## src/rtl/rx_sample_sequencer_pkg.sv

```systemverilog
// Shared definitions for the RX sample sequencer: FSM state encoding,
// words written per channel per sample, and helpers deriving the
// half-buffer (H) and full-buffer (2H) sizes from the block parameters.
package rx_sample_sequencer_pkg;

  typedef enum logic [1:0] {
    IDLE = 2'd0,
    RD_I = 2'd1,
    RD_Q = 2'd2,
    RD_P = 2'd3
  } seq_state_t;

  localparam int WORDS_PER_SAMP = 3;

  localparam int DEF_RX_CHANS = 4;
  localparam int DEF_NSAMPS   = 170;
  localparam int DEF_AW       = 12;

  // H: words in one half of the double-buffered sample RAM
  function automatic int half_words(input int nsamps, input int chans);
    return nsamps * chans * WORDS_PER_SAMP;
  endfunction

  // 2H: words in the whole sample RAM, the write-pointer modulus
  function automatic int buf_words(input int nsamps, input int chans);
    return 2 * half_words(nsamps, chans);
  endfunction

endpackage

```

## src/rtl/rx_sample_sequencer_if.sv

```systemverilog
// Channel read-mux and sample-buffer write port of the sequencer.
// The master side (sequencer) drives selects and buffer writes and
// receives the muxed channel word; the slave side is the datapath/RAM.
interface rx_sample_sequencer_if
  import rx_sample_sequencer_pkg::*;
#(
  parameter int RX_CHANS = DEF_RX_CHANS,
  parameter int AW       = DEF_AW
) ();

  logic [RX_CHANS-1:0] rx_sel;
  logic                rd_i;
  logic                rd_q;
  logic [15:0]         rx_din;
  logic                wr_en;
  logic [AW-1:0]       wr_addr;
  logic [15:0]         wr_data;
  logic                buf_ready;
  logic                buf_half;

  modport master (
    output rx_sel, rd_i, rd_q, wr_en, wr_addr, wr_data, buf_ready, buf_half,
    input  rx_din
  );

  modport slave (
    input  rx_sel, rd_i, rd_q, wr_en, wr_addr, wr_data, buf_ready, buf_half,
    output rx_din
  );

endinterface

```

## src/rtl/rx_seq_ptr.sv

```systemverilog
// Sample-buffer write pointer: counts modulo 2H (not 2^AW) and flags
// when it sits on the last word of either half.
module rx_seq_ptr
  import rx_sample_sequencer_pkg::*;
#(
  parameter int RX_CHANS = DEF_RX_CHANS,
  parameter int NSAMPS   = DEF_NSAMPS,
  parameter int AW       = DEF_AW
) (
  input  logic          adc_clk,
  input  logic          reset_n,
  input  logic          clear,
  input  logic          inc,
  output logic [AW-1:0] ptr,
  output logic          last_h0,
  output logic          last_h1
);

  localparam logic [AW-1:0] LAST0 = AW'(half_words(NSAMPS, RX_CHANS) - 1);
  localparam logic [AW-1:0] LAST1 = AW'(buf_words(NSAMPS, RX_CHANS) - 1);

  // Advance after every buffer write, wrapping at 2H; clear restarts at 0
  always_ff @(posedge adc_clk or negedge reset_n) begin
    if (!reset_n) begin
      ptr <= '0;
    end else if (clear) begin
      ptr <= '0;
    end else if (inc) begin
      ptr <= (ptr == LAST1) ? '0 : ptr + AW'(1);
    end
  end

  assign last_h0 = (ptr == LAST0);
  assign last_h1 = (ptr == LAST1);

endmodule

```

## src/rtl/rx_sample_sequencer.sv

```systemverilog
// Walks all RX channels on each decimated-sample strobe, reading I, Q and
// the packed word of each channel into the double-buffered sample RAM.
// Signals half-buffer completion and flags strobes that arrive mid-burst.
module rx_sample_sequencer
  import rx_sample_sequencer_pkg::*;
#(
  parameter int RX_CHANS = DEF_RX_CHANS,
  parameter int NSAMPS   = DEF_NSAMPS,
  parameter int AW       = DEF_AW
) (
  input  logic                 adc_clk,
  input  logic                 reset_n,
  input  logic                 enable,
  input  logic                 rx_avail,
  input  logic                 ovr_clr,
  output logic                 overrun,
  rx_sample_sequencer_if.master bus
);

  localparam int              CH_W    = (RX_CHANS > 1) ? $clog2(RX_CHANS) : 1;
  localparam logic [CH_W-1:0] CH_LAST = CH_W'(RX_CHANS - 1);

  seq_state_t          state, state_next;
  logic [CH_W-1:0]     ch, ch_next;
  logic [RX_CHANS-1:0] sel_next, rx_sel_q;
  logic                rd_i_next, rd_q_next, wr_en_next;
  logic                rd_i_q, rd_q_q, wr_en_q;
  logic                enable_d;
  logic                ptr_clear, ovr_set;
  logic                last_h0, last_h1;
  logic                buf_ready_q, buf_half_q;
  logic [AW-1:0]       ptr;

  assign ptr_clear = enable && !enable_d && (state == IDLE);
  assign ovr_set   = rx_avail && enable && (state != IDLE);

  rx_seq_ptr #(
    .RX_CHANS (RX_CHANS),
    .NSAMPS   (NSAMPS),
    .AW       (AW)
  ) u_ptr (
    .adc_clk (adc_clk),
    .reset_n (reset_n),
    .clear   (ptr_clear),
    .inc     (wr_en_q),
    .ptr     (ptr),
    .last_h0 (last_h0),
    .last_h1 (last_h1)
  );

  // Next state/channel, and the read/write controls that state will drive
  always_comb begin
    state_next = state;
    ch_next    = ch;
    case (state)
      IDLE: begin
        if (rx_avail && enable) begin
          state_next = RD_I;
          ch_next    = '0;
        end
      end
      RD_I: state_next = RD_Q;
      RD_Q: state_next = RD_P;
      RD_P: begin
        if (ch == CH_LAST) begin
          state_next = IDLE;
        end else begin
          state_next = RD_I;
          ch_next    = ch + CH_W'(1);
        end
      end
      default: state_next = IDLE;
    endcase
    wr_en_next = (state_next != IDLE);
    rd_i_next  = (state_next == RD_I);
    rd_q_next  = (state_next == RD_Q);
    sel_next   = wr_en_next ? (RX_CHANS'(1) << ch_next) : '0;
  end

  // State, channel and registered mux/write controls
  always_ff @(posedge adc_clk or negedge reset_n) begin
    if (!reset_n) begin
      state    <= IDLE;
      ch       <= '0;
      rx_sel_q <= '0;
      rd_i_q   <= 1'b0;
      rd_q_q   <= 1'b0;
      wr_en_q  <= 1'b0;
    end else begin
      state    <= state_next;
      ch       <= ch_next;
      rx_sel_q <= sel_next;
      rd_i_q   <= rd_i_next;
      rd_q_q   <= rd_q_next;
      wr_en_q  <= wr_en_next;
    end
  end

  // Enable history, sticky overrun (set beats clear), half-buffer pulse
  always_ff @(posedge adc_clk or negedge reset_n) begin
    if (!reset_n) begin
      enable_d    <= 1'b0;
      overrun     <= 1'b0;
      buf_ready_q <= 1'b0;
      buf_half_q  <= 1'b0;
    end else begin
      enable_d <= enable;
      if (ovr_set) begin
        overrun <= 1'b1;
      end else if (ovr_clr) begin
        overrun <= 1'b0;
      end
      buf_ready_q <= wr_en_q && (last_h0 || last_h1);
      if (wr_en_q && (last_h0 || last_h1)) begin
        buf_half_q <= last_h1;
      end
    end
  end

  assign bus.rx_sel    = rx_sel_q;
  assign bus.rd_i      = rd_i_q;
  assign bus.rd_q      = rd_q_q;
  assign bus.wr_en     = wr_en_q;
  assign bus.wr_addr   = ptr;
  assign bus.wr_data   = bus.rx_din;
  assign bus.buf_ready = buf_ready_q;
  assign bus.buf_half  = buf_half_q;

endmodule

```

## src/flat_wrapper.sv

```systemverilog
// flat-port wrapper written by rule: the top's interface ports become plain ports
module rx_sample_sequencer_flat import rx_sample_sequencer_pkg::*;
#(
  parameter int RX_CHANS = DEF_RX_CHANS,
  parameter int NSAMPS   = DEF_NSAMPS,
  parameter int AW       = DEF_AW
)
  (adc_clk, reset_n, enable, rx_avail, ovr_clr, overrun, bus_rx_sel, bus_rd_i, bus_rd_q, bus_wr_en, bus_wr_addr, bus_wr_data, bus_buf_ready, bus_buf_half, bus_rx_din);
  rx_sample_sequencer_if #(.RX_CHANS(RX_CHANS), .AW(AW)) bus_i ();
  input  logic adc_clk;
  input  logic reset_n;
  input  logic enable;
  input  logic rx_avail;
  input  logic ovr_clr;
  output logic overrun;
  output wire logic [$bits(bus_i.rx_sel)-1:0] bus_rx_sel;
  output wire logic [$bits(bus_i.rd_i)-1:0] bus_rd_i;
  output wire logic [$bits(bus_i.rd_q)-1:0] bus_rd_q;
  output wire logic [$bits(bus_i.wr_en)-1:0] bus_wr_en;
  output wire logic [$bits(bus_i.wr_addr)-1:0] bus_wr_addr;
  output wire logic [$bits(bus_i.wr_data)-1:0] bus_wr_data;
  output wire logic [$bits(bus_i.buf_ready)-1:0] bus_buf_ready;
  output wire logic [$bits(bus_i.buf_half)-1:0] bus_buf_half;
  input wire logic [$bits(bus_i.rx_din)-1:0] bus_rx_din;
  assign bus_rx_sel = bus_i.rx_sel;
  assign bus_rd_i = bus_i.rd_i;
  assign bus_rd_q = bus_i.rd_q;
  assign bus_wr_en = bus_i.wr_en;
  assign bus_wr_addr = bus_i.wr_addr;
  assign bus_wr_data = bus_i.wr_data;
  assign bus_buf_ready = bus_i.buf_ready;
  assign bus_buf_half = bus_i.buf_half;
  assign bus_i.rx_din = bus_rx_din;
  rx_sample_sequencer #(.RX_CHANS(RX_CHANS), .NSAMPS(NSAMPS), .AW(AW)) u_core (.adc_clk(adc_clk), .reset_n(reset_n), .enable(enable), .rx_avail(rx_avail), .ovr_clr(ovr_clr), .overrun(overrun), .bus(bus_i));
endmodule
```

## config.mk

```make
export PLATFORM = ihp-sg13g2
export DESIGN_NAME = rx_sample_sequencer_flat
export DESIGN_NICKNAME = d
export VERILOG_FILES = /design/src/rtl/rx_sample_sequencer_pkg.sv /design/src/rtl/rx_sample_sequencer_if.sv /design/src/rtl/rx_seq_ptr.sv /design/src/rtl/rx_sample_sequencer.sv /design/src/flat_wrapper.sv
export SDC_FILE = /design/constraint.sdc
export NUM_CORES = 1
export LEC_CHECK = 0
export ABC_AREA = 0
export ABC_CLOCK_PERIOD_IN_PS = 1200
export CAP_MARGIN = 20
export CORE_UTILIZATION = 55
export DETAILED_ROUTE_END_ITERATION = 10
export DONT_BUFFER_PORTS = 1
export PLACE_DENSITY = 0.86
export SYNTH_ARGS = -nofsm -noshare
export SYNTH_HDL_FRONTEND = slang
export SYNTH_HIERARCHICAL = 1
export SYNTH_SLANG_ARGS = --single-unit
export TNS_END_PERCENT = 100
```

## constraint.sdc

```tcl
create_clock -name adc_clk -period 1.2 [get_ports adc_clk]
set_input_delay 0.18 -clock adc_clk [delete_from_list [all_inputs] [get_ports adc_clk]]
set_output_delay 0.18 -clock adc_clk [all_outputs]
set_load 0.05 [all_outputs]
```

# --- Yosys cells after proc, flatten, opt, wreduce, memory -nomap -nowiden ---
# Cells that the tools add are included.
word_totals:
  ff_bits: 27
  in_bits: 21
  output_inout_bits: 38
  elab_cells: 46
op_classes:
  addsub: 2
  n_eq_ne: 8
  shift: 1
  n_mux: 12
  n_reduce_logical: 12
ops:
  columns: ["operator", "count"]
  rows:
  - ["12-bit 2-to-1 mux", 3]
  - ["12-bit by 1-bit adder with 12-bit output, second input constant", 1]
  - ["12-bit by 11-bit == test with 1-bit output, second input constant", 1]
  - ["12-bit == test, second input constant", 1]
  - ["2-bit == test, second input constant", 4]
  - ["2-bit case mux with 4 select lines", 1]
  - ["2-bit nonzero test", 4]
  - ["2-bit 2-to-1 mux", 3]
  - ["1-bit logical AND", 5]
  - ["2-bit by 1-bit == test with 1-bit output, second input constant", 2]
  - ["4-bit 2-to-1 mux", 1]
  - ["2-bit case mux with 2 select lines", 1]
  - ["1-bit by 2-bit left shift with 4-bit output, first input constant", 1]
  - ["1-bit 2-to-1 mux", 3]
  - ["2-bit by 1-bit adder with 2-bit output, second input constant", 1]
  - ["2-bit zero test", 1]
  - ["1-bit zero test", 1]
  - ["1-bit logical OR", 1]

# --- Longest topological paths before layout ---
# Gate-level depths: netlist (run 1).
depth:
  word_depth: 5
  mapped_depth: 6

# --- Hierarchy ---
# The synthesis (run 1) kept the hierarchy.
by_module_without_submodules:
  columns: ["mod", "instances", "cells_per_inst", "area_each_um2"]
  rows:
  - ["rx_sample_sequencer", 1, 75, 1300.9]
  - ["rx_seq_ptr", 1, 66, 1184.8]

# --- Worst setup path after synthesis (run 1) ---
# OpenSTA, ideal clock, no wires.
synth_timing:
  path_kind: "reg-to-reg"
  start: "register u_core.state[0]"
  end: "register u_core.u_ptr.ptr[10]"
  t_arrival_ns: 1.188
  slack_ns: -0.107
  path_stages_with_launch: 7
  n_path_buf: 1
  period_less_slack_ns: 1.307
  cell_sequence: "dfrbpq_1 > buf_16 > nor4_1 > o21ai_1 > nor4_1 > xnor2_1 > nor2_2"
synth_via:
  elab_chain_cells: 3
  elab_cells_between_ends: 4
synth_rtl:
  columns: ["element", "line", "rtl"]
  rows:
  - ["start: declaration", "rx_sample_sequencer.sv:23", "seq_state_t state, state_next;"]
  - ["start signal: assignment", "rx_sample_sequencer.sv:90", "state <= state_next;"]
  - ["2-bit zero test (*)", "rx_sample_sequencer.sv:34", "assign ptr_clear = enable && !enable_d && (state == IDLE);"]
  - ["1-bit logical AND (*)", "rx_sample_sequencer.sv:34", null]
  - ["via u_core.ptr_clear", "rx_sample_sequencer.sv:29", "logic ptr_clear, ovr_set;"]
  - ["12-bit 2-to-1 mux or 2-bit nonzero test (tied branches)", null, null]
  - ["end signal: assignment", "rx_seq_ptr.sv:29", "ptr <= (ptr == LAST1) ? '0 : ptr + AW'(1);"]
  - ["end: declaration", "rx_seq_ptr.sv:14", "output logic [AW-1:0] ptr,"]
# The timed path passes the listed nets; every way through them passes the cells marked *.
# A chain may end at the register's enable or synchronous reset.

# --- Worst setup path in the final report (run 1) ---
layout_timing:
  start: "register u_core.state[1]"
  end: "register u_core.u_ptr.ptr[10]"
# The elaborated chain is that of the path after synthesis.

==> impl_summary.txt, run 1 <==
----------------------------------------------------
[Timing]
  Final Hold Fails ... 0
  Final Critical Period ... 1090 ps
  Final-layout setup total negative slack ... 0 ps
  Number of max-fanout violations in the final report ... 0
  Final period utilization ... 91.0%
  Remaining max-slew budget at the tightest pin ... between 80 and 90%
  Minimum setup slack in the final design ... 108 ps
  Count of pins over their slew limit ... 0
  Setup repair after global routing missed its margin ... no
  Fin Clk Skew ... 6.86 ps
  Setup violation total in the final timing report ... 0
  Maximum operating frequency ... 916 MHz
  Slew of the pin with the lowest slew margin ... roughly 280 ps
  Worst hold slack ... approximately 60 ps

[Critical path]
  Critical path's slowest cell ... dfrbpq_1
  Worst r2r dst ... u_core/u_ptr/ptr[10]
  Setup crit start ... u_core/state[1]
  RR Startpoint ... u_core/state[1]
  Startpoint class of the critical path ... flip-flop
  Reg-to-reg setup timing slack ... 110 ps
  Top fanout value on the critical path ... 6
  Type of the worst setup path ... flip-flop to flip-flop
  Critical Path Max Stage Delay ... about 240 ps
  Crit path cell chain ... nor4_2 -> o21ai_1 -> nor4_1 -> xnor2_1 -> nor2_2
  Worst Setup End Kind ... flip-flop
  Worst path arrival time ... 1190 ps
  Worst-case reg-to-reg path depth ... 5
  Worst endpoint required time ... 1300 ps

[Job]
  Max Cap Viol ... 0

[Yosys]
  Post-Synthesis Net Count ... 162
  Sequential fraction of the synthesis area ... around 53%
  Post-Syn Instances ... ~140
  Distinct cells, synth ... 28
  Count of yosys warnings during synthesis ... 5
  Combined area of all synthesized cells ... between 0.002 and 0.0025 mm^2
  Mean area per synthesized cell ... ~18 um^2
  Number of register bits inferred by synthesis ... 27

[Die]
  Starting density of the core ... between 50 and 60%
  Die Span Y ... 102 um
  Core ar. ... about 0.0043 mm^2
  Well-Tap Cells ... 0
  Die Outline Area ... around 0.010 mm^2
  Io pins ... 59
  Floorplan die width ... between 100 and 150 um
  Standard-cell row count ... 17

[Global route]
  Sum of overflow across all layers after global routing ... 0
  Wire length of the first global-routing pass ... around 5900 um
  Number of global-route vias before repair ... 897
  Antenna violations before repair ... 0
  Pin count of the biggest net entering global routing ... 28
  Total global routing track utilization ... 5.20%

[Detailed routing]
  DR vias/cell ... approximately 6.2
  Metal4 wire length ... 54 um
  Metal2 Routed Length ... 2070 um
  Detailed-route via count ... 932
  Avg WL per Cell ... 24.1 um
  Drt initial violations ... 76
  Final WL ... 3640 um
  DR top layer ... Metal4
  Metal3 wire len ... 1520 um
  Number of antenna-violating nets in the routed design ... 0
  Number of detailed-route iterations in the first pass ... 4
  DRC violation count after routing ... 0

[Finish]
  Post-layout instance count excluding filler cells ... between 150 and 200
  Antenna Cells ... 0
  Layout cell share with drive strength beyond 1 ... 19.2%
  Area grow syn2layout ... 1.46%
  Final layout net count ... around 170

[Placement]
  Number of port buffers ... 0
  Final Wtd Congestion ... 0.487
  Half-perimeter wire length after detailed placement ... 2700 um
  Post-placement worst setup slack ... a little over 70 ps
  Instance count after placement with tap cells included ... 139

[Clock network]
  Clock transition at path regs ... 80 ps
  Buffer type at the clock tree root ... buf_2
  Number of buffers between clock root and the deepest sink ... 2
  Number of sinks handled by clock tree synthesis ... 27
  Cts bufs inserted ... 5
  Deepest level of the CTS H-tree ... 2
  Clock tree from TritonCTS ... built
  Worst-skew pair later-pin latency ... 210 ps

[Outcome]
  Run status ... completed

[Power and ir drop]
  Power per unit of standard cell area ... around 1100 mW/mm^2
  Static Leakage ... 123 nW
  Post-route total power ... 2.89 mW
  Worst voltage drop across the vdd grid ... 14400 uV

[Worst hold path]
  Hold crit path type ... input pin to async pin

----------------------------------------------------
## placed cells by master (no fill, tap or decap), types with 3 or more instances in the layout
master,synthesis,layout
xnor2_1,9,9
o21ai_1,8,8
nor4_1,5,4
a21oi_1,6,6
inv_1,9,10
xor2_1,3,3
nand2b_1,4,4
nor2b_1,3,3
nor2_2,7,7
nor3_1,6,6
buf_2,0,9
nor2_1,9,9
nand3_1,3,3
dfrbpq_2,0,5
dfrbpq_1,27,22
nand2_1,7,7
buf_1,16,18
## worst max path at each step
| stage | endpoint | slack, ps | depth (start not counted) |
|---|---|---|---|
| finish | u_core/u_ptr/ptr[10] | 110 | 5 |
| global route | u_core/u_ptr/ptr[10] | 20 | 5 |
| CTS | u_core/bus.buf_half | 40 | 6 |
| detailed placement | u_core/bus.buf_half | 70 | 6 |
| global placement | u_core/u_ptr/ptr[8] | 110 | 4 |
| floorplan | u_core/u_ptr/ptr[4] | 8 | 6 |
## cell families after synthesis
logic type	Yosys count	synth area share (%)
simple gates	54	20.6
buf+inv	30	11.6
flops	27	53.2
compound gates	16	6.13
xor+xnor	12	7.01
mux	2	1.46
## flip-flops by register name, indices dropped and copies added (netlist names)
signal,count
u_core/u_ptr/ptr,12
u_core/bus.rx_sel,4
u_core/ch,2
u_core/state,2
u_core/bus.buf_half,1
u_core/bus.buf_ready,1
u_core/bus.rd_i,1
u_core/bus.rd_q,1
u_core/bus.wr_en,1
u_core/enable_d,1
u_core/overrun,1
## power by group
part           total, mW  switching (mW)  internal, mW
Clock              0.287           0.182         0.105
Sequential          1.85           0.280          1.57
Combinational      0.757           0.483         0.274
## cells in the mapped netlist
cell type / n / area, um^2
a22oi_1: 1 / 10.8
nand3b_1: 1 / 12.7
and2_1: 1 / 9.07
nand2_2: 1 / 10.9
nor2b_1: 3 / 27.2
xnor2_1: 9 / 131
nor4_1: 5 / 54.4
nor3_1: 6 / 54.4
mux2_1: 2 / 36.3
a21o_2: 1 / 14.5
buf_1: 16 / 116
nand4_1: 2 / 21.8
a21oi_1: 6 / 54.4
nor2_1: 9 / 65.3
nor4_2: 1 / 21.8
nor2b_2: 2 / 25.4
inv_1: 9 / 49.0
buf_8: 3 / 70.8
xor2_1: 3 / 43.5
nor2_2: 7 / 76.2
inv_2: 1 / 7.26
dfrbpq_1: 27 / 1320
nand3_1: 3 / 27.2
o21ai_1: 8 / 72.6
buf_16: 1 / 45.4
nand2b_1: 4 / 36.3
or2_1: 2 / 18.1
nand2_1: 7 / 50.8
## stage by stage
stage	instance area [um^2]	util, %
after CTS	2490	58.0
after floorplan	2510	-
after global routing	2520	58.8
final	2520	58.8
after global placement	2410	56.1
after detailed placement	2410	56.1
## critical path: cells and delay by family, from the launching register on
| kind | cells | cell delay, ps |
|---|---|---|
| xor+xnor | 1 | 140 |
| flops | 1 | 240 |
| compound gates | 1 | 200 |
| simple gates | 3 | 400 |
## area by class of cell
| cell class | count | area (um^2) |
|---|---|---|
| clock buffers | 7 | 59.9 |
| clock inverters | 1 | 5.44 |
| fillers | 225 | 1770 |
| inverters | 10 | 56.2 |
| multi-input cells | 84 | 885 |
| flip-flops and latches | 27 | 1330 |
| repair buffers | 22 | 183 |
## layer usage
metal	track usage, %	vias to the layer above
Metal5	0	-
Metal3	7.19	18
Metal2	14.5	431
Metal1	-	483
Metal4	0.141	0
## timing repair
action | CTS | global route
hold endpoints to repair | 1 | 0
endpoints found under the setup margin | 0 | 8
resized for setup | 0 | 2
hold buffers | 1 | 0
setup buffers | 0 | 3
(Power assumes the default switching activity.)
==> run 2: changes to the inputs <==
--- a/config.mk
+++ b/config.mk
@@ -12,6 +12,7 @@
 export DETAILED_ROUTE_END_ITERATION = 10
 export DONT_BUFFER_PORTS = 1
 export PLACE_DENSITY = 0.86
+export SETUP_SLACK_MARGIN = 0.3
 export SYNTH_ARGS = -nofsm -noshare
 export SYNTH_HDL_FRONTEND = slang
 export SYNTH_HIERARCHICAL = 1
==> impl_summary.txt, run 2 (same netlist as run 1, synthesis figures left out) <==
----------------------------------------------------
[Detailed routing]
  Detailed-route via count ... 1039 (was 932)
  Number of detailed-route iterations in the first pass ... 4 (unchanged)
  Final WL ... 4090 um (was 3640 um)
  Number of antenna-violating nets in the routed design ... 0 (unchanged)
  Metal4 wire length ... 261 um (was 54 um)
  Avg WL per Cell ... 25.0 um (was 24.1 um)
  Drt initial violations ... 100 (was 76)
  DRC violation count after routing ... 0 (unchanged)
  Metal3 wire len ... 1480 um (was 1520 um)
  DR vias/cell ... 6.34 (was 6.17)
  Metal2 Routed Length ... 2350 um (was 2070 um)

[Finish]
  Area grow syn2layout ... 11.8% (was 1.46%)
  Antenna Cells ... 0 (unchanged)
  Layout cell share with drive strength beyond 1 ... 32.3% (was 19.2%)
  Leading cell types in the layout, fill and taps excluded ... buf_1, dfrbpq_1, buf_2 (was dfrbpq_1, buf_1, inv_1)
  Top reg by flops ... u_core/u_ptr/ptr (unchanged)
  Post-layout instance count excluding filler cells ... 164 (was 151)
  Final Instance Area ... 0.00278 mm^2 (was 0.00252 mm^2)
  Final layout net count ... 184 (was 171)
  Largest register FFs ... 12 (unchanged)
  Final Core Density ... 64.8% (was 58.8%)
  Leading cell type in the layout, fill and taps excluded ... buf_1 (was dfrbpq_1)

[Clock network]
  Clock transition at path regs ... 70 ps (was 80 ps)
  Number of sinks handled by clock tree synthesis ... 27 (unchanged)
  Cts bufs inserted ... 5 (unchanged)
  Clock tree from TritonCTS ... built (unchanged)
  Worst-skew pair later-pin latency ... 200 ps (was 210 ps)
  Buffer type at the clock tree root ... buf_2 (unchanged)
  Deepest level of the CTS H-tree ... 2 (unchanged)
  Number of buffers between clock root and the deepest sink ... 2 (unchanged)

[Global route]
  Number of global-route vias before repair ... 981 (was 897)
  Total global routing track utilization ... 5.85% (was 5.20%)
  Wire length of the first global-routing pass ... 6670 um (was 5900 um)
  Sum of overflow across all layers after global routing ... 0 (unchanged)
  Pin count of the biggest net entering global routing ... 28 (unchanged)
  Antenna violations before repair ... 0 (unchanged)

[Die]
  Die Outline Area ... 0.0105 mm^2 (unchanged)
  Die Span Y ... 102 um (unchanged)
  Starting density of the core ... 58.0% (unchanged)
  Io pins ... 59 (unchanged)
  Well-Tap Cells ... 0 (unchanged)
  Floorplan die width ... 102 um (unchanged)
  Core ar. ... 0.00429 mm^2 (unchanged)
  Standard-cell row count ... 17 (unchanged)

[Power and ir drop]
  Worst voltage drop across the vdd grid ... 5650 uV (was 14400 uV)
  Post-route total power ... 3.07 mW (was 2.89 mW)
  Internal portion of total power ... 2.08 mW (was 1.95 mW)
  Portion of total power attributed to combinational logic ... 30.6% (was 26.2%)
  Power dissipated by switching net loads ... 0.994 mW (was 0.945 mW)
  Static Leakage ... 114 nW (was 123 nW)
  Portion of total power attributed to sequential cells ... 60.3% (was 63.9%)
  Net switching fraction of the power ... 32.3% (was 32.7%)
  Clock network fraction of design power ... 9.1% (was 9.9%)
  Power per unit of standard cell area ... 1110 mW/mm^2 (was 1150 mW/mm^2)

[Critical path]
  Worst-case reg-to-reg path depth ... 6 (was 5)
  Reg-to-reg setup timing slack ... 160 ps (was 110 ps)
  Worst endpoint required time ... 1290 ps (was 1300 ps)
  Startpoint class of the critical path ... flip-flop (unchanged)
  Worst Setup End Kind ... flip-flop (unchanged)
  Type of the worst setup path ... flip-flop to flip-flop (unchanged)
  Top fanout value on the critical path ... 4 (was 6)
  RR Startpoint ... u_core/state[1] (unchanged)
  Worst r2r dst ... u_core/u_ptr/ptr[10] (unchanged)
  Worst path arrival time ... 1130 ps (was 1190 ps)

[Timing]
  Remaining max-slew budget at the tightest pin ... 89.2% (was 88.9%)
  Fin Clk Skew ... 7.66 ps (was 6.86 ps)
  Setup violation total in the final timing report ... 0 (unchanged)
  Worst hold slack ... 68.5 ps (was 61.0 ps)
  Minimum setup slack in the final design ... 162 ps (was 108 ps)
  Final Critical Period ... 1040 ps (was 1090 ps)
  Slew of the pin with the lowest slew margin ... 271 ps (was 279 ps)
  Final-layout setup total negative slack ... 0 ps (unchanged)
  Final period utilization ... 86.5% (was 91.0%)
  Number of max-fanout violations in the final report ... 0 (unchanged)
  Count of pins over their slew limit ... 0 (unchanged)
  Final Hold Fails ... 0 (unchanged)
  Maximum operating frequency ... 963 MHz (was 916 MHz)
  Setup repair after global routing missed its margin ... yes (was no)

[Worst hold path]
  Hold crit path type ... input pin to async pin (unchanged)

[Placement]
  Number of port buffers ... 0 (unchanged)
  Half-perimeter wire length after detailed placement ... 2920 um (was 2700 um)
  Post-placement worst setup slack ... 53.9 ps (was 71.3 ps)
  Placed Instance Area ... 0.00241 mm^2 (about the same)
  Instance count after placement with tap cells included ... 139 (unchanged)
  Final Wtd Congestion ... 0.483 (was 0.487)

[Outcome]
  Run status ... completed (unchanged)

[Job]
  Max Cap Viol ... 0 (unchanged)

----------------------------------------------------
-- run 2: cell count changes in the layout (fill, tap and decap cells not counted), sizes merged --
cell	previous run	this run
buf	28	41
-- run 2: power groups by stage --
| stage | registers (mW) | clock network (mW) | logic, mW |
|---|---|---|---|
| 3_5_place_dp | 1.88 | 0 | 0.750 |
| 2_1_floorplan | 2.03 | 0 | 0.573 |
| 5_1_grt | 1.88 | 0.318 | 1.01 |
| 6_report | 1.85 | 0.281 | 0.940 |
| 4_1_cts | 1.85 | 0.289 | 0.885 |
| 3_3_place_gp | 1.87 | 0 | 0.719 |
-- run 2: cell type report --
cell class | count | area, um^2
clock buffer | 7 | 59.9
clock inverter | 1 | 5.44
fill | 196 | 1510
inverter | 10 | 56.2
multi-input combinational | 84 | 953
sequential | 27 | 1340
timing repair buffer | 35 | 365
-- run 2: worst max path at each step --
stage / startpoint / endpoint / slack, ps
global route: u_core/state[1] / u_core/u_ptr/ptr[10] / 90
detailed placement: u_core/u_ptr/ptr[7] / u_core/u_ptr/ptr[4] / 50
floorplan: u_core/state[1] / u_core/u_ptr/ptr[10] / 70
finish: u_core/state[1] / u_core/u_ptr/ptr[10] / 160
CTS: u_core/u_ptr/ptr[2] / u_core/u_ptr/ptr[6] / 170
global placement: u_core/u_ptr/ptr[7] / u_core/u_ptr/ptr[8] / 100
-- run 2: critical path, stage by stage (launching register included) --
cell and delay, ps:
dfrbpq_2 210, nor4_2 160, o21ai_1 150, buf_2 120, nor4_2 110, xnor2_1 130, nor2_2 40
-- run 2: what timing repair did --
action	CTS	global route
setup endpoints to repair	13	19
hold endpoints to repair	1	0
resized for setup	21	8
hold buffers	1	0
setup buffers	11	5
pin swaps	9	5
-- run 2: layer usage --
layer	part of all wire, %	track usage (%)	up-vias
Metal4	6.4	0.469	0
Metal1	-	-	511
Metal5	0	0	-
Metal3	36	7.16	49
Metal2	57	17.3	479
==> run 3: changes to the inputs <==
--- a/config.mk
+++ b/config.mk
@@ -5,13 +5,13 @@
 export SDC_FILE = /design/constraint.sdc
 export NUM_CORES = 1
 export LEC_CHECK = 0
-export ABC_AREA = 0
+export ABC_AREA = 1
 export ABC_CLOCK_PERIOD_IN_PS = 1200
 export CAP_MARGIN = 20
-export CORE_UTILIZATION = 55
+export CORE_UTILIZATION = 45
 export DETAILED_ROUTE_END_ITERATION = 10
 export DONT_BUFFER_PORTS = 1
-export PLACE_DENSITY = 0.86
+export PLACE_DENSITY = 0.75
 export SETUP_SLACK_MARGIN = 0.3
 export SYNTH_ARGS = -nofsm -noshare
 export SYNTH_HDL_FRONTEND = slang
==> impl_summary.txt, run 3 <==
----------------------------------------------------
[Outcome]
  Run status ... completed (unchanged)

[Critical path]
  Worst r2r dst ... u_core/u_ptr/ptr[11] (was u_core/u_ptr/ptr[10])
  Worst path arrival time ... 1130 ps (about the same)
  Type of the worst setup path ... flip-flop to flip-flop (unchanged)
  Worst-case reg-to-reg path depth ... 10 (was 6)
  Setup crit start ... u_core/state[1] (unchanged)
  RR Startpoint ... u_core/state[1] (unchanged)
  Top fanout value on the critical path ... 4 (unchanged)
  Worst setup endpoint ... u_core/u_ptr/ptr[11] (was u_core/u_ptr/ptr[10])
  Reg-to-reg setup timing slack ... 140 ps (was 160 ps)
  Startpoint class of the critical path ... flip-flop (unchanged)
  Worst endpoint required time ... 1270 ps (was 1290 ps)
  Worst Setup End Kind ... flip-flop (unchanged)

[Global route]
  Antenna violations before repair ... 0 (unchanged)
  Total global routing track utilization ... 4.95% (was 5.85%)
  Pin count of the biggest net entering global routing ... 28 (unchanged)
  Sum of overflow across all layers after global routing ... 0 (unchanged)
  Wire length of the first global-routing pass ... 6260 um (was 6670 um)
  Number of global-route vias before repair ... 966 (was 981)

[Die]
  Die Outline Area ... 0.0116 mm^2 (was 0.0105 mm^2)
  Floorplan die width ... 108 um (was 102 um)
  Well-Tap Cells ... 0 (unchanged)
  Starting density of the core ... 48.3% (was 58.0%)
  Io pins ... 59 (unchanged)
  Standard-cell row count ... 18 (was 17)
  Core ar. ... 0.00490 mm^2 (was 0.00429 mm^2)
  Die Span Y ... 108 um (was 102 um)

[Timing]
  Worst hold slack ... 80.0 ps (was 68.5 ps)
  Number of max-fanout violations in the final report ... 0 (unchanged)
  Count of pins over their slew limit ... 0 (unchanged)
  Slew of the pin with the lowest slew margin ... 278 ps (was 271 ps)
  Fin Clk Skew ... 3.78 ps (was 7.66 ps)
  Maximum operating frequency ... 947 MHz (was 963 MHz)
  Final Hold Fails ... 0 (unchanged)
  Final Critical Period ... 1060 ps (was 1040 ps)
  Setup repair after global routing missed its margin ... yes (unchanged)
  Remaining max-slew budget at the tightest pin ... 88.9% (was 89.2%)
  Final-layout setup total negative slack ... 0 ps (unchanged)
  Final period utilization ... 88.0% (was 86.5%)
  Setup violation total in the final timing report ... 0 (unchanged)

[Detailed routing]
  DRC violation count after routing ... 0 (unchanged)
  DR vias/cell ... 5.63 (was 6.34)
  Number of antenna-violating nets in the routed design ... 0 (unchanged)
  Avg WL per Cell ... 23.1 um (was 25.0 um)
  Drt initial violations ... 77 (was 100)
  Final WL ... 4080 um (was 4090 um)
  Number of detailed-route iterations in the first pass ... 4 (unchanged)
  Detailed-route via count ... 997 (was 1039)

[Finish]
  Top reg by flops ... u_core/u_ptr/ptr (unchanged)
  Area grow syn2layout ... 13.7% (was 11.8%)
  Layout cell share with drive strength beyond 1 ... 29.4% (was 32.3%)
  Leading cell types in the layout, fill and taps excluded ... buf_1, inv_1, dfrbpq_1 (was buf_1, dfrbpq_1, buf_2)
  Leading cell type in the layout, fill and taps excluded ... buf_1 (unchanged)
  Storage cell area ... 0.00134 mm^2 (about the same)
  Antenna Cells ... 0 (unchanged)
  Multi-input gate area in the final layout ... 862 um^2 (was 953 um^2)
  Final layout net count ... 197 (was 184)
  Fill count ... 292 (was 196)
  Largest register FFs ... 12 (unchanged)

[Clock network]
  Worst-skew pair later-pin latency ... 190 ps (was 200 ps)
  Buffer type at the clock tree root ... buf_4 (was buf_2)
  Clock transition at path regs ... 50 ps (was 70 ps)
  Cts bufs inserted ... 5 (unchanged)
  Number of sinks handled by clock tree synthesis ... 27 (unchanged)
  Clock tree from TritonCTS ... built (unchanged)
  Number of buffers between clock root and the deepest sink ... 2 (unchanged)
  Deepest level of the CTS H-tree ... 2 (unchanged)

[Yosys]
  Number of register bits inferred by synthesis ... 27 (unchanged)
  Combined area of all synthesized cells ... 0.00237 mm^2 (was 0.00249 mm^2)
  List of most frequent post-synthesis cells ... dfrbpq_1, inv_1, nor2_1 (was dfrbpq_1, buf_1, inv_1, nor2_1, xnor2_1)
  Top cell type's share of synthesized area ... 55.9% (was 53.2%)
  Synth area leaders ... dfrbpq_1, nor2_1, buf_1, inv_1, nand2_2 (was dfrbpq_1, xnor2_1, buf_1, nor2_2, o21ai_1)
  Distinct cells, synth ... 21 (was 28)
  Post-Synthesis Net Count ... 172 (was 162)
  Most area-hungry cell type in the Yosys netlist ... dfrbpq_1 (unchanged)
  Count of yosys warnings during synthesis ... 5 (unchanged)
  Post-Syn Instances ... 151 (was 141)
  Sequential fraction of the synthesis area ... 55.9% (was 53.2%)
  Top_reg_cell synth ... dfrbpq_1 (unchanged)
  Mean area per synthesized cell ... 15.7 um^2 (was 17.6 um^2)
  Dominant cell by count in the synthesized netlist ... dfrbpq_1 (unchanged)

[Placement]
  Final Wtd Congestion ... 0.459 (was 0.483)
  Half-perimeter wire length after detailed placement ... 2930 um (was 2920 um)
  Number of port buffers ... 0 (unchanged)

[Power and ir drop]
  Worst voltage drop across the vdd grid ... 7260 uV (was 5650 uV)
  Static Leakage ... 148 nW (was 114 nW)
  Power per unit of standard cell area ... 1240 mW/mm^2 (was 1110 mW/mm^2)

[Job]
  Max Cap Viol ... 0 (unchanged)

[Worst hold path]
  Hold crit path type ... input pin to async pin (unchanged)

----------------------------------------------------
==> run 3: changes by cell type after synthesis, moves of 2 or more <==
cell     delta
inv_1      +11
nand2_2     +8
nor2_1      +8
xnor2_1     -8
nand2_1     +6
a21oi_1     -5
nor4_1      -5
nand3_1     +4
buf_8       -3
mux2_1      -2
nand4_1     -2
nor2b_1     +2
nor3_1      +2
or2_1       -2
==> run 3: worst min-delay path by stage <==
stage                                 to     from  slack, ps  depth (start not counted)
floorplan                u_core/enable_d   enable        210                          0
global placement         u_core/enable_d   enable        210                          0
detailed placement       u_core/enable_d   enable        210                          0
CTS                      u_core/enable_d   enable          9                          0
global route        u_core/bus.rx_sel[2]  reset_n         70                          0
finish              u_core/bus.rx_sel[2]  reset_n         80                          0
==> run 3: logic make-up after synthesis <==
| group | synth area share (%) |
|---|---|
| AOI/OAI and AO/OA | 3.68 |
| xor gates and xnor gates | 1.84 |
| and+or+nand+nor | 28.8 |
| buffers and inverters | 9.82 |
| DFF | 55.9 |
==> run 3: area by class of cell <==
class / count / area share [%]
clock buffers: 7 / 3.24
inverters: 21 / 4.38
multi-input cells: 87 / 32.0
flip-flops and latches: 27 / 50.0
clock inverters: 1 / 0.202
repair buffers: 34 / 10.2
==> run 3: where the power goes <==
part	internal (mW)	switching (mW)	total, mW
registers	1.66	0.261	1.92
logic	0.374	0.680	1.05
clock network	0.175	0.183	0.358
total	2.21	1.12	3.34
==> run 3: metal layers <==
layer	GRT usage, %	wire length (um)
Metal2	14.1	2410
Metal3	6.55	1520
Metal4	0.170	156
Metal5	0	0
==> run 3: metrics by stage <==
stage          setup WS [ps]  total power [mW]  area [um^2]  util, %  std cells
6_report                 144              3.34         2690     54.9        177
5_1_grt                 67.3              3.52         2690     54.9        177
4_1_cts                  183              3.29         2590     53.0        169
3_5_place_dp            71.3              2.88         2400     49.0        149
3_3_place_gp             113              2.84         2400     49.0        149
2_1_floorplan            124              2.72         2410        -        151
==> run 3: timing repair <==
| action | in CTS | in global routing |
|---|---|---|
| resized for setup | 3 | 3 |
| pin swaps | 7 | 7 |
| hold buffers | 0 | 1 |
| setup endpoints to repair | 9 | 15 |
| setup buffers | 12 | 7 |
| endpoints found under the hold margin | 0 | 1 |
| cloned | 0 | 0 |
==> run 3: critical path, cell delays in order, from the launching register on <==
cell and delay [ps]:
dfrbpq_2 190, nor2_2 80, nand2_2 50, nor2_2 60, nor2_2 40, nor2_2 60
nand3_1 150, buf_1 110, nor3_2 90, nor2_1 50, nor2_1 50
